File: config.mk
export PLATFORM = ihp-sg13g2
export DESIGN_NAME = inverse_biquad_seq_flat
export DESIGN_NICKNAME = d
export VERILOG_FILES = /design/src/rtl/inverse_biquad_seq_if.sv /design/src/rtl/inverse_biquad_seq.sv /design/src/flat_wrapper.sv
export SDC_FILE = /design/constraint.sdc
export NUM_CORES = 1
export LEC_CHECK = 0
export BUFFER_PORTS_ARGS = -buffer_cell sg13g2_buf_1
export CAP_MARGIN = 20
export CORE_ASPECT_RATIO = 1.4
export CORE_MARGIN = 17
export CORE_UTILIZATION = 30
export CTS_BUF_LIST = sg13g2_buf_8
export CTS_CLUSTER_DIAMETER = 120
export DETAILED_ROUTE_END_ITERATION = 7
export GPL_TIMING_DRIVEN = 1
export PLACE_DENSITY_LB_ADDON = 0.2
export SETUP_SLACK_MARGIN = 0.3
export SLEW_MARGIN = 20
export SYNTH_ARGS = -nofsm -noshare
export SYNTH_HDL_FRONTEND = slang
export SYNTH_SLANG_ARGS = --single-unit
File: constraint.sdc
create_clock -name clk_in -period 2.5 [get_ports clk_in]
set_input_delay 0.75 -clock clk_in [delete_from_list [all_inputs] [get_ports clk_in]]
set_output_delay 0.75 -clock clk_in [all_outputs]
set_load 0.05 [all_outputs]
File: src/rtl/inverse_biquad_seq_if.sv
// inverse_biquad_seq_if
//   Sample-rate traffic bundle for inverse_biquad_seq.
//   valid_in   : upstream -> block, sample_in carries x[n]
//   ready_in   : block -> upstream, block can accept a sample this cycle
//   sample_in  : upstream -> block, signed 32-bit x[n]
//   sample_out : block -> downstream, signed 32-bit y[n], held between results
//   valid_out  : block -> downstream, one-cycle pulse marking a new sample_out
//   Modports: master = sample source/sink side, slave = the filter.
interface inverse_biquad_seq_if;
  logic               valid_in;
  logic               ready_in;
  logic signed [31:0] sample_in;
  logic signed [31:0] sample_out;
  logic               valid_out;

  modport master (
    output valid_in,
    output sample_in,
    input  ready_in,
    input  sample_out,
    input  valid_out
  );

  modport slave (
    input  valid_in,
    input  sample_in,
    output ready_in,
    output sample_out,
    output valid_out
  );
endinterface

File: src/rtl/inverse_biquad_seq.sv
// inverse_biquad_seq
//   Inverse (pole/zero-swapped) biquad: y = A(z)/B(z) applied to x, i.e.
//     y[n] = ((x[n] + A1*x[n-1] + A2*x[n-2] - B1*y[n-1] - B2*y[n-2]) * B0_INV) >>> SHIFT
//   where every product is a full 64-bit product floored by >>> SHIFT before
//   accumulation. One 32x32 multiplier is time-shared across four MAC cycles,
//   followed by a wide normalising multiply by B0_INV.
//   One sample is accepted per 7 cycles; valid_out pulses 6 cycles after accept.
// Ports:
//   clk_in : system clock
//   rst_in : synchronous active-high reset (clears state, accumulator, history, outputs)
//   bus    : inverse_biquad_seq_if.slave (valid_in/ready_in/sample_in in,
//            sample_out/valid_out out)
// Build option:
//   INVBIQ_SATURATE_EN defined   -> result clamped to [-2^31, 2^31-1]
//   INVBIQ_SATURATE_EN undefined -> result wraps (low 32 bits)
module inverse_biquad_seq #(
  parameter int                 SHIFT  = 20,
  parameter logic signed [31:0] A1     = 32'sd0,
  parameter logic signed [31:0] A2     = 32'sd0,
  parameter logic signed [31:0] B1     = 32'sd0,
  parameter logic signed [31:0] B2     = 32'sd0,
  parameter logic signed [31:0] B0_INV = 32'sd1048576
) (
  input  logic                  clk_in,
  input  logic                  rst_in,
  inverse_biquad_seq_if.slave   bus
);

  localparam int DATA_W = 32;
  localparam int COEF_W = 32;
  localparam int ACC_W  = 64;
  localparam int NRM_W  = 96;

  typedef enum logic [2:0] {IDLE, MAC0, MAC1, MAC2, MAC3, NORM, OUT} state_t;

  state_t                    state_q;
  logic signed [DATA_W-1:0]  x_cur_q, x1_q, x2_q, y1_q, y2_q, y_res_q;
  logic signed [DATA_W-1:0]  sample_out_q;
  logic                      valid_out_q;
  logic signed [ACC_W-1:0]   acc_q;

  logic signed [COEF_W-1:0]  mul_c;
  logic signed [DATA_W-1:0]  mul_x;
  logic                      mul_sub;
  logic signed [ACC_W-1:0]   prod;
  logic signed [ACC_W-1:0]   term;
  logic signed [ACC_W-1:0]   acc_d;
  logic signed [NRM_W-1:0]   nrm_prod;
  logic signed [NRM_W-1:0]   nrm_shift;
  logic signed [DATA_W-1:0]  y_red;

  // Collapse the normalised 96-bit result to the 32-bit output word.
  function automatic logic signed [DATA_W-1:0] reduce(input logic signed [NRM_W-1:0] v);
`ifdef INVBIQ_SATURATE_EN
    if (v > 96'sh0000_0000_0000_0000_7FFF_FFFF)
      return 32'sh7FFF_FFFF;
    else if (v < -96'sh0000_0000_0000_0000_8000_0000)
      return 32'sh8000_0000;
    else
      return $signed(v[DATA_W-1:0]);
`else
    return $signed(v[DATA_W-1:0]);
`endif
  endfunction

  // Operand steering for the shared multiplier; feedback taps subtract.
  always_comb begin
    mul_c   = '0;
    mul_x   = '0;
    mul_sub = 1'b0;
    case (state_q)
      MAC0: begin mul_c = A1; mul_x = x1_q; end
      MAC1: begin mul_c = A2; mul_x = x2_q; end
      MAC2: begin mul_c = B1; mul_x = y1_q; mul_sub = 1'b1; end
      MAC3: begin mul_c = B2; mul_x = y2_q; mul_sub = 1'b1; end
      default: ;
    endcase
  end

  assign prod  = $signed({{(ACC_W-COEF_W){mul_c[COEF_W-1]}}, mul_c})
               * $signed({{(ACC_W-DATA_W){mul_x[DATA_W-1]}}, mul_x});
  assign term  = prod >>> SHIFT;
  assign acc_d = mul_sub ? (acc_q - term) : (acc_q + term);

  assign nrm_prod  = $signed({{(NRM_W-ACC_W){acc_q[ACC_W-1]}}, acc_q})
                   * $signed({{(NRM_W-COEF_W){B0_INV[COEF_W-1]}}, B0_INV});
  assign nrm_shift = nrm_prod >>> SHIFT;
  assign y_red     = reduce(nrm_shift);

  assign bus.ready_in   = (state_q == IDLE);
  assign bus.sample_out = sample_out_q;
  assign bus.valid_out  = valid_out_q;

  always_ff @(posedge clk_in) begin
    if (rst_in) begin
      state_q      <= IDLE;
      acc_q        <= '0;
      x_cur_q      <= '0;
      x1_q         <= '0;
      x2_q         <= '0;
      y1_q         <= '0;
      y2_q         <= '0;
      y_res_q      <= '0;
      sample_out_q <= '0;
      valid_out_q  <= 1'b0;
    end else begin
      case (state_q)
        IDLE: begin
          if (bus.valid_in) begin
            x_cur_q <= bus.sample_in;
            acc_q   <= {{(ACC_W-DATA_W){bus.sample_in[DATA_W-1]}}, bus.sample_in};
            state_q <= MAC0;
          end
        end
        // MAC stages: one product folded into the accumulator per cycle
        MAC0: begin acc_q <= acc_d; state_q <= MAC1; end
        MAC1: begin acc_q <= acc_d; state_q <= MAC2; end
        MAC2: begin acc_q <= acc_d; state_q <= MAC3; end
        MAC3: begin acc_q <= acc_d; state_q <= NORM; end
        // NORM: gain, reduce, and present the result so it is valid in OUT
        NORM: begin
          y_res_q      <= y_red;
          sample_out_q <= y_red;
          valid_out_q  <= 1'b1;
          state_q      <= OUT;
        end
        // OUT: pulse ends, history advances using exactly the emitted value
        OUT: begin
          valid_out_q <= 1'b0;
          x2_q        <= x1_q;
          x1_q        <= x_cur_q;
          y2_q        <= y1_q;
          y1_q        <= y_res_q;
          state_q     <= IDLE;
        end
        default: state_q <= IDLE;
      endcase
    end
  end

endmodule

File: src/flat_wrapper.sv
// flat-port wrapper written by rule: the top's interface ports become plain ports
module inverse_biquad_seq_flat 
#(
  parameter int                 SHIFT  = 20,
  parameter logic signed [31:0] A1     = 32'sd0,
  parameter logic signed [31:0] A2     = 32'sd0,
  parameter logic signed [31:0] B1     = 32'sd0,
  parameter logic signed [31:0] B2     = 32'sd0,
  parameter logic signed [31:0] B0_INV = 32'sd1048576
)
  (clk_in, rst_in, bus_valid_in, bus_sample_in, bus_ready_in, bus_sample_out, bus_valid_out);
  inverse_biquad_seq_if bus_i ();
  input  logic clk_in;
  input  logic rst_in;
  input wire logic [$bits(bus_i.valid_in)-1:0] bus_valid_in;
  input wire logic [$bits(bus_i.sample_in)-1:0] bus_sample_in;
  output wire logic [$bits(bus_i.ready_in)-1:0] bus_ready_in;
  output wire logic [$bits(bus_i.sample_out)-1:0] bus_sample_out;
  output wire logic [$bits(bus_i.valid_out)-1:0] bus_valid_out;
  assign bus_i.valid_in = bus_valid_in;
  assign bus_i.sample_in = bus_sample_in;
  assign bus_ready_in = bus_i.ready_in;
  assign bus_sample_out = bus_i.sample_out;
  assign bus_valid_out = bus_i.valid_out;
  inverse_biquad_seq #(.SHIFT(SHIFT), .A1(A1), .A2(A2), .B1(B1), .B2(B2), .B0_INV(B0_INV)) u_core (.clk_in(clk_in), .rst_in(rst_in), .bus(bus_i));
endmodule
==> metrics.txt, run 1 <==
fin. max-slew vios=0; Hold Crit Class=reg2reg; post-CTS setup buffers=0; post_cts resized=0; CP Max Fanout=8; Yosys top cell by area=dfrbpq_1; max_slew headroom=0.900; Clock Tree Root=buf_8; CP Cell Sequence=nor3_2 > buf_1; Final setup viols=0; largest net degree at the start of global routing=17; drt first pass iters=4; YS warnings=1; Top Family by Delay on Critical Path=flip-flops; Die Y=approximately 200 um; max-fanout violation count=1; Leak=770 nW; first-pass GRT wire length=15300 um; Vias per Instance=4.60; antenna diode count=0; core area=19100 um^2; Chip Width=152 um; Ports=between 60 and 70; routed length per placed instance=~22 um; Detailed Route WL=approximately 9600 um; Fin. Hold Viols=0; number of synthesized register bits=68; clock buffer depth=2; TNS Setup=0 ns; Initial Util=0.306; Filler cells=between 1k and 1.5k; slowest CP cell=dfrbpq_1; via count=between 2k and 2.5k; area delta synth->final=22.7%; total gr overflow=0; maxcap violations=0; post-route ant nets=0; fmax=roughly 0.63 GHz; Clock Skew=~0.0023 ns; status=finished with violations; Worst R2R Start=u_core.state_q[0]; critical path startpoint=u_core.state_q[2]; hold path start=u_core.bus.valid_out; Worst-path clk slew=0.03 ns; count leader, synth=nor2b_1; die area=~30000 um^2; synthesized area=slightly below 6000 um^2; IO buf count=68; Nets=around 460; CTS tree=built; Setup crit end kind=output pin; post-synth top area share=0.569; Worst-Skew Late Latency=0.22 ns; Buf/Inv on CP=1; number of global-route vias before repair=between 2k and 2.5k; most frequent cells after synthesis=nor2b_1, dfrbpq_1, mux2_1; fraction of layout cells with a size suffix above 1=0.0550; CP Launch Type=register; Inserted Clock Buffers=17; CTS sink count=68; most area-consuming cells after synthesis=dfrbpq_1, mux2_1, nor2b_1; RSZ-0062 raised after global routing=no; htree depth=4; post-route clock period utilization=0.630; RePlAce Congestion=roughly 0.49; sequential area share after synthesis=0.569; Power Density=between 300 and 400 nW/um^2; CP arrival=~0.83 ns; initial antenna violation count=0; post-layout minimum cycle time=around 1.6 ns; register-to-register setup slack=1.19 ns; Rows=43; Syn Inst Count=264; Worst Setup Path Type=reg2out; Detailed Place HPWL=about 7400 um; Taps Inserted=0; failing checks=max-fanout violations; GRT Overall Usage=0.0470; Least-Margin Pin Slew=0.252 ns; VDD IR max=2.98 mV; hold buffers post-CTS=0; ys flop type=dfrbpq_1; Synth cell types=20; WP data required=1.75 ns; CP max stage delay=0.25 ns; synthesized area per cell=between 20 and 25 um^2; Total Power=2.52 mW; drc violations=0; initial DRC count=76
-- where the power goes --
part,internal (mW),switching [mW]
combinational,0.0872,0.0731
clock,0.508,0.309
sequential,1.53,0.00927
total,2.13,0.391
-- tightest hold or removal path: cells and delay by family (launching register included) --
family / cells / cell delay [ns]
AO/OA/AOI/OAI: 1 / 0.06
AND/OR/NAND/NOR: 1 / 0.04
flip-flops: 1 / 0.19
-- flip-flops by register name (all words and copies together), names as in the netlist --
register / flops
u_core.acc_q: 32
u_core.bus.sample_out: 32
u_core.state_q: 3
u_core.bus.valid_out: 1
-- final timing paths --
kind,cells past startpoint,endpoint
worst max-delay path,2,bus_ready_in
worst min-delay path,2,u_core.bus.valid_out
worst max register to register,5,u_core.bus.sample_out[0]
worst min register to register,2,u_core.bus.valid_out
-- through the flow --
| step | hold WS [ns] | setup WS [ns] | instances | utilization | area (um^2) |
|---|---|---|---|---|---|
| 2_1_floorplan | 0.308 | 1.20 | 331 | - | 6340 |
| 3_3_place_gp | 0.317 | 0.793 | 407 | 0.351 | 6720 |
| 3_5_place_dp | 0.316 | 0.763 | 407 | 0.351 | 6720 |
| 4_1_cts | 0.334 | 0.901 | 436 | 0.376 | 7180 |
| 5_1_grt | 0.365 | 0.875 | 436 | 0.376 | 7180 |
| 6_report | 0.328 | 0.924 | 436 | 0.376 | 7180 |
-- per-layer routing --
metal   vias up  GRT usage  wire length, um
Metal1     1192          -                -
Metal5        -          0                0
Metal3        0     0.0722             4200
Metal4        0          0                0
Metal2      814      0.122             5370
-- final cells by class --
type,instances,area (um^2),share of cell area
Multi-Input combinational cell,177,2200,0.307
Sequential cell,68,3330,0.464
Tie cell,68,494,0.0687
Clock buffer,17,401,0.0558
Clock inverter,12,65.3,0.00910
Timing Repair Buffer,94,686,0.0955
-- logic make-up (layout without fill, tap and decap cells) --
group / after synthesis / after routing / share of synthesized area
buffers and inverters: 18 / 123 / 0.0533
DFF: 68 / 68 / 0.569
and+or+nand+nor: 109 / 109 / 0.171
muxes: 64 / 64 / 0.199
other: 1 / 68 / 0.00124
AOI/OAI and AO/OA: 4 / 4 / 0.00620
-- cells in the final DEF, fill, tap and decap left out --
| cell | n |
|---|---|
| nand2b_1 | 2 |
| nor3_2 | 1 |
| mux2_1 | 62 |
| nand2_2 | 1 |
| mux2_2 | 2 |
| nand3b_1 | 1 |
| buf_8 | 17 |
| dfrbpq_1 | 68 |
| nor4_1 | 1 |
| a21oi_1 | 3 |
| nor2b_1 | 97 |
| nor2b_2 | 1 |
| o21ai_1 | 1 |
| buf_2 | 2 |
| nor2_1 | 2 |
| tiehi | 68 |
| and2_1 | 2 |
| inv_1 | 12 |
| nor3_1 | 1 |
| buf_1 | 92 |
(Power assumes the default switching activity.)
==> run 2, diff against run 1 <==
==> constraint.sdc (replaced) <==
create_clock -name clk_in -period 1.35 [get_ports clk_in]
set_input_delay 0.405 -clock clk_in [delete_from_list [all_inputs] [get_ports clk_in]]
set_output_delay 0.405 -clock clk_in [all_outputs]
set_load 0.05 [all_outputs]
==> run 2 against run 1 <==
  * The run still ends with max-fanout violations unresolved
  * Register-to-register slack worse by 0.81 ns
  * Die area stayed put
  * Sequential share of layout area is 1.8 points lower
  * Core utilization is 1.6 points higher
  * Via count is 4.6% higher
  * Largest power group unchanged
==> metrics.txt, run 2 (synthesis gave the netlist of run 1 again) <==
post-route insts no fill=450; commonest cells after routing, fill and taps aside=nor2b_1, tiehi, dfrbpq_1, mux2_1, buf_1; Leak=about 760 nW; GRT Overall Usage=0.0485; number of global-route vias before repair=roughly 2.4k; Clock Skew=around 0.0048 ns; Chip Width=roughly 150 um; Taps Inserted=0; Worst Hold Depth=1; hold buffers post-CTS=0; CP Launch Type=register; post-layout minimum cycle time=approximately 1.1 ns; Power Density=~630 nW/um^2; Inserted Clock Buffers=17; area delta synth->final=27.9%; Fin. Hold Viols=0; Rows=between 40 and 50; slowest CP cell=dfrbpq_2; via count=2099; Least-Margin Pin Slew=0.159 ns; antenna diode count=0; drt first pass iters=4; Post-Route Utilization=0.392; Design Area, Final=between 7000 and 8000 um^2; register-to-register setup slack=~0.38 ns; clock buffer depth=2; Vias per Instance=around 4.7; failing checks=max-fanout violations; Die Y=~200 um; initial DRC count=67; Worst-path clk slew=roughly 0.03 ns; RePlAce Congestion=roughly 0.5; Clock Tree Root=buf_8; drc violations=0; fraction of layout cells with a size suffix above 1=0.162; Setup WS pre-CTS=roughly 0.17 ns; post-route ant nets=0; Hold Crit Class=reg2reg; Ports=approximately 70; fmax=~0.9 GHz; max-fanout violation count=1; CP Cell Sequence=nor3_2 > buf_8; CP arrival=about 0.67 ns; WP data required=about 0.95 ns; RSZ-0062 raised after global routing=yes; Final setup viols=0; status=finished with violations; htree depth=4; die area=roughly 30000 um^2; most common library cell in the layout ignoring fill and taps=nor2b_1; Post-Place Cell Area=between 6000 and 7000 um^2; first-pass GRT wire length=15700 um; total gr overflow=0; Nets=472; routed length per placed instance=approximately 22 um; worst setup margin=between 0.2 and 0.3 ns; Worst R2R Start=u_core.state_q[2]; hold path start=u_core.state_q[0]; CTS tree=built; max_slew headroom=0.937; Worst Hold Path EP=u_core.state_q[0]; reg-to-reg endpoint=u_core.acc_q[17]; IO buf count=68; CP Max Fanout=2; fin. max-slew vios=0; Detailed Place HPWL=around 7300 um; Detailed Route WL=about 10000 um; initial antenna violation count=0; Setup crit end kind=output pin; post-route clock period utilization=0.799; maxcap violations=0; CP max stage delay=between 0.15 and 0.2 ns; largest net degree at the start of global routing=17; Worst R2R Path Depth=5; hold slack=0.287 ns; VDD IR max=~14 mV; CTS sink count=68; Initial Util=0.306; Cell Count Post-Placement=410; core area=~19000 um^2; Filler cells=1217; Worst-Skew Late Latency=0.23 ns; Worst Setup Path Type=reg2out; TNS Setup=0 ns; Total Power=between 4 and 5 mW
[run 2: cell count changes in the layout (fill, tap and decap cells not counted), sizes merged]
cell,change
buf,+11
inv,+3
[run 2: routing by layer]
metal / global-route usage / up-vias / wire length, um
Metal5: 0 / - / 0
Metal1: - / 1216 / -
Metal4: 0 / 0 / 33
Metal2: 0.125 / 870 / 5630
Metal3: 0.0755 / 13 / 4240
[run 2: what timing repair did]
item                       4_1_cts  5_1_grt
resized for setup               14       29
pin swaps                        1        1
setup buffers                    4        4
setup endpoints to repair       12       61
cloned                           0        0
[run 2: worst max-delay path by stage]
stage          slack, ns               from  cells past startpoint                       end
2_1_floorplan       0.23  u_core.state_q[2]                      5           u_core.acc_q[0]
3_3_place_gp        0.20             rst_in                      5  u_core.bus.sample_out[9]
3_5_place_dp        0.17             rst_in                      5  u_core.bus.sample_out[9]
4_1_cts             0.24  u_core.state_q[0]                      2              bus_ready_in
5_1_grt             0.21  u_core.state_q[2]                      2              bus_ready_in
6_report            0.27  u_core.state_q[2]                      2              bus_ready_in
[run 2: layout make-up]
cell class / instances / area [um^2] / share of cell area
repair buffers: 105 / 969 / 0.129
clock inverters: 15 / 81.6 / 0.0109
clock buffers: 17 / 401 / 0.0535
flip-flops and latches: 68 / 3340 / 0.446
tie cells: 68 / 494 / 0.0659
multi-input cells: 177 / 2210 / 0.295
[run 2: critical path, delay by kind of cell, from the launching register on]
kind                   cells  cell delay (ns)
DFF                        1             0.19
and+or+nand+nor            1             0.13
buffers and inverters      1             0.12
[run 2: where the power goes]
group / switching (mW) / internal (mW) / total, mW
logic: 0.145 / 0.198 / 0.343
registers: 0.0138 / 2.84 / 2.85
clock network: 0.602 / 0.948 / 1.55
total: 0.761 / 3.98 / 4.74
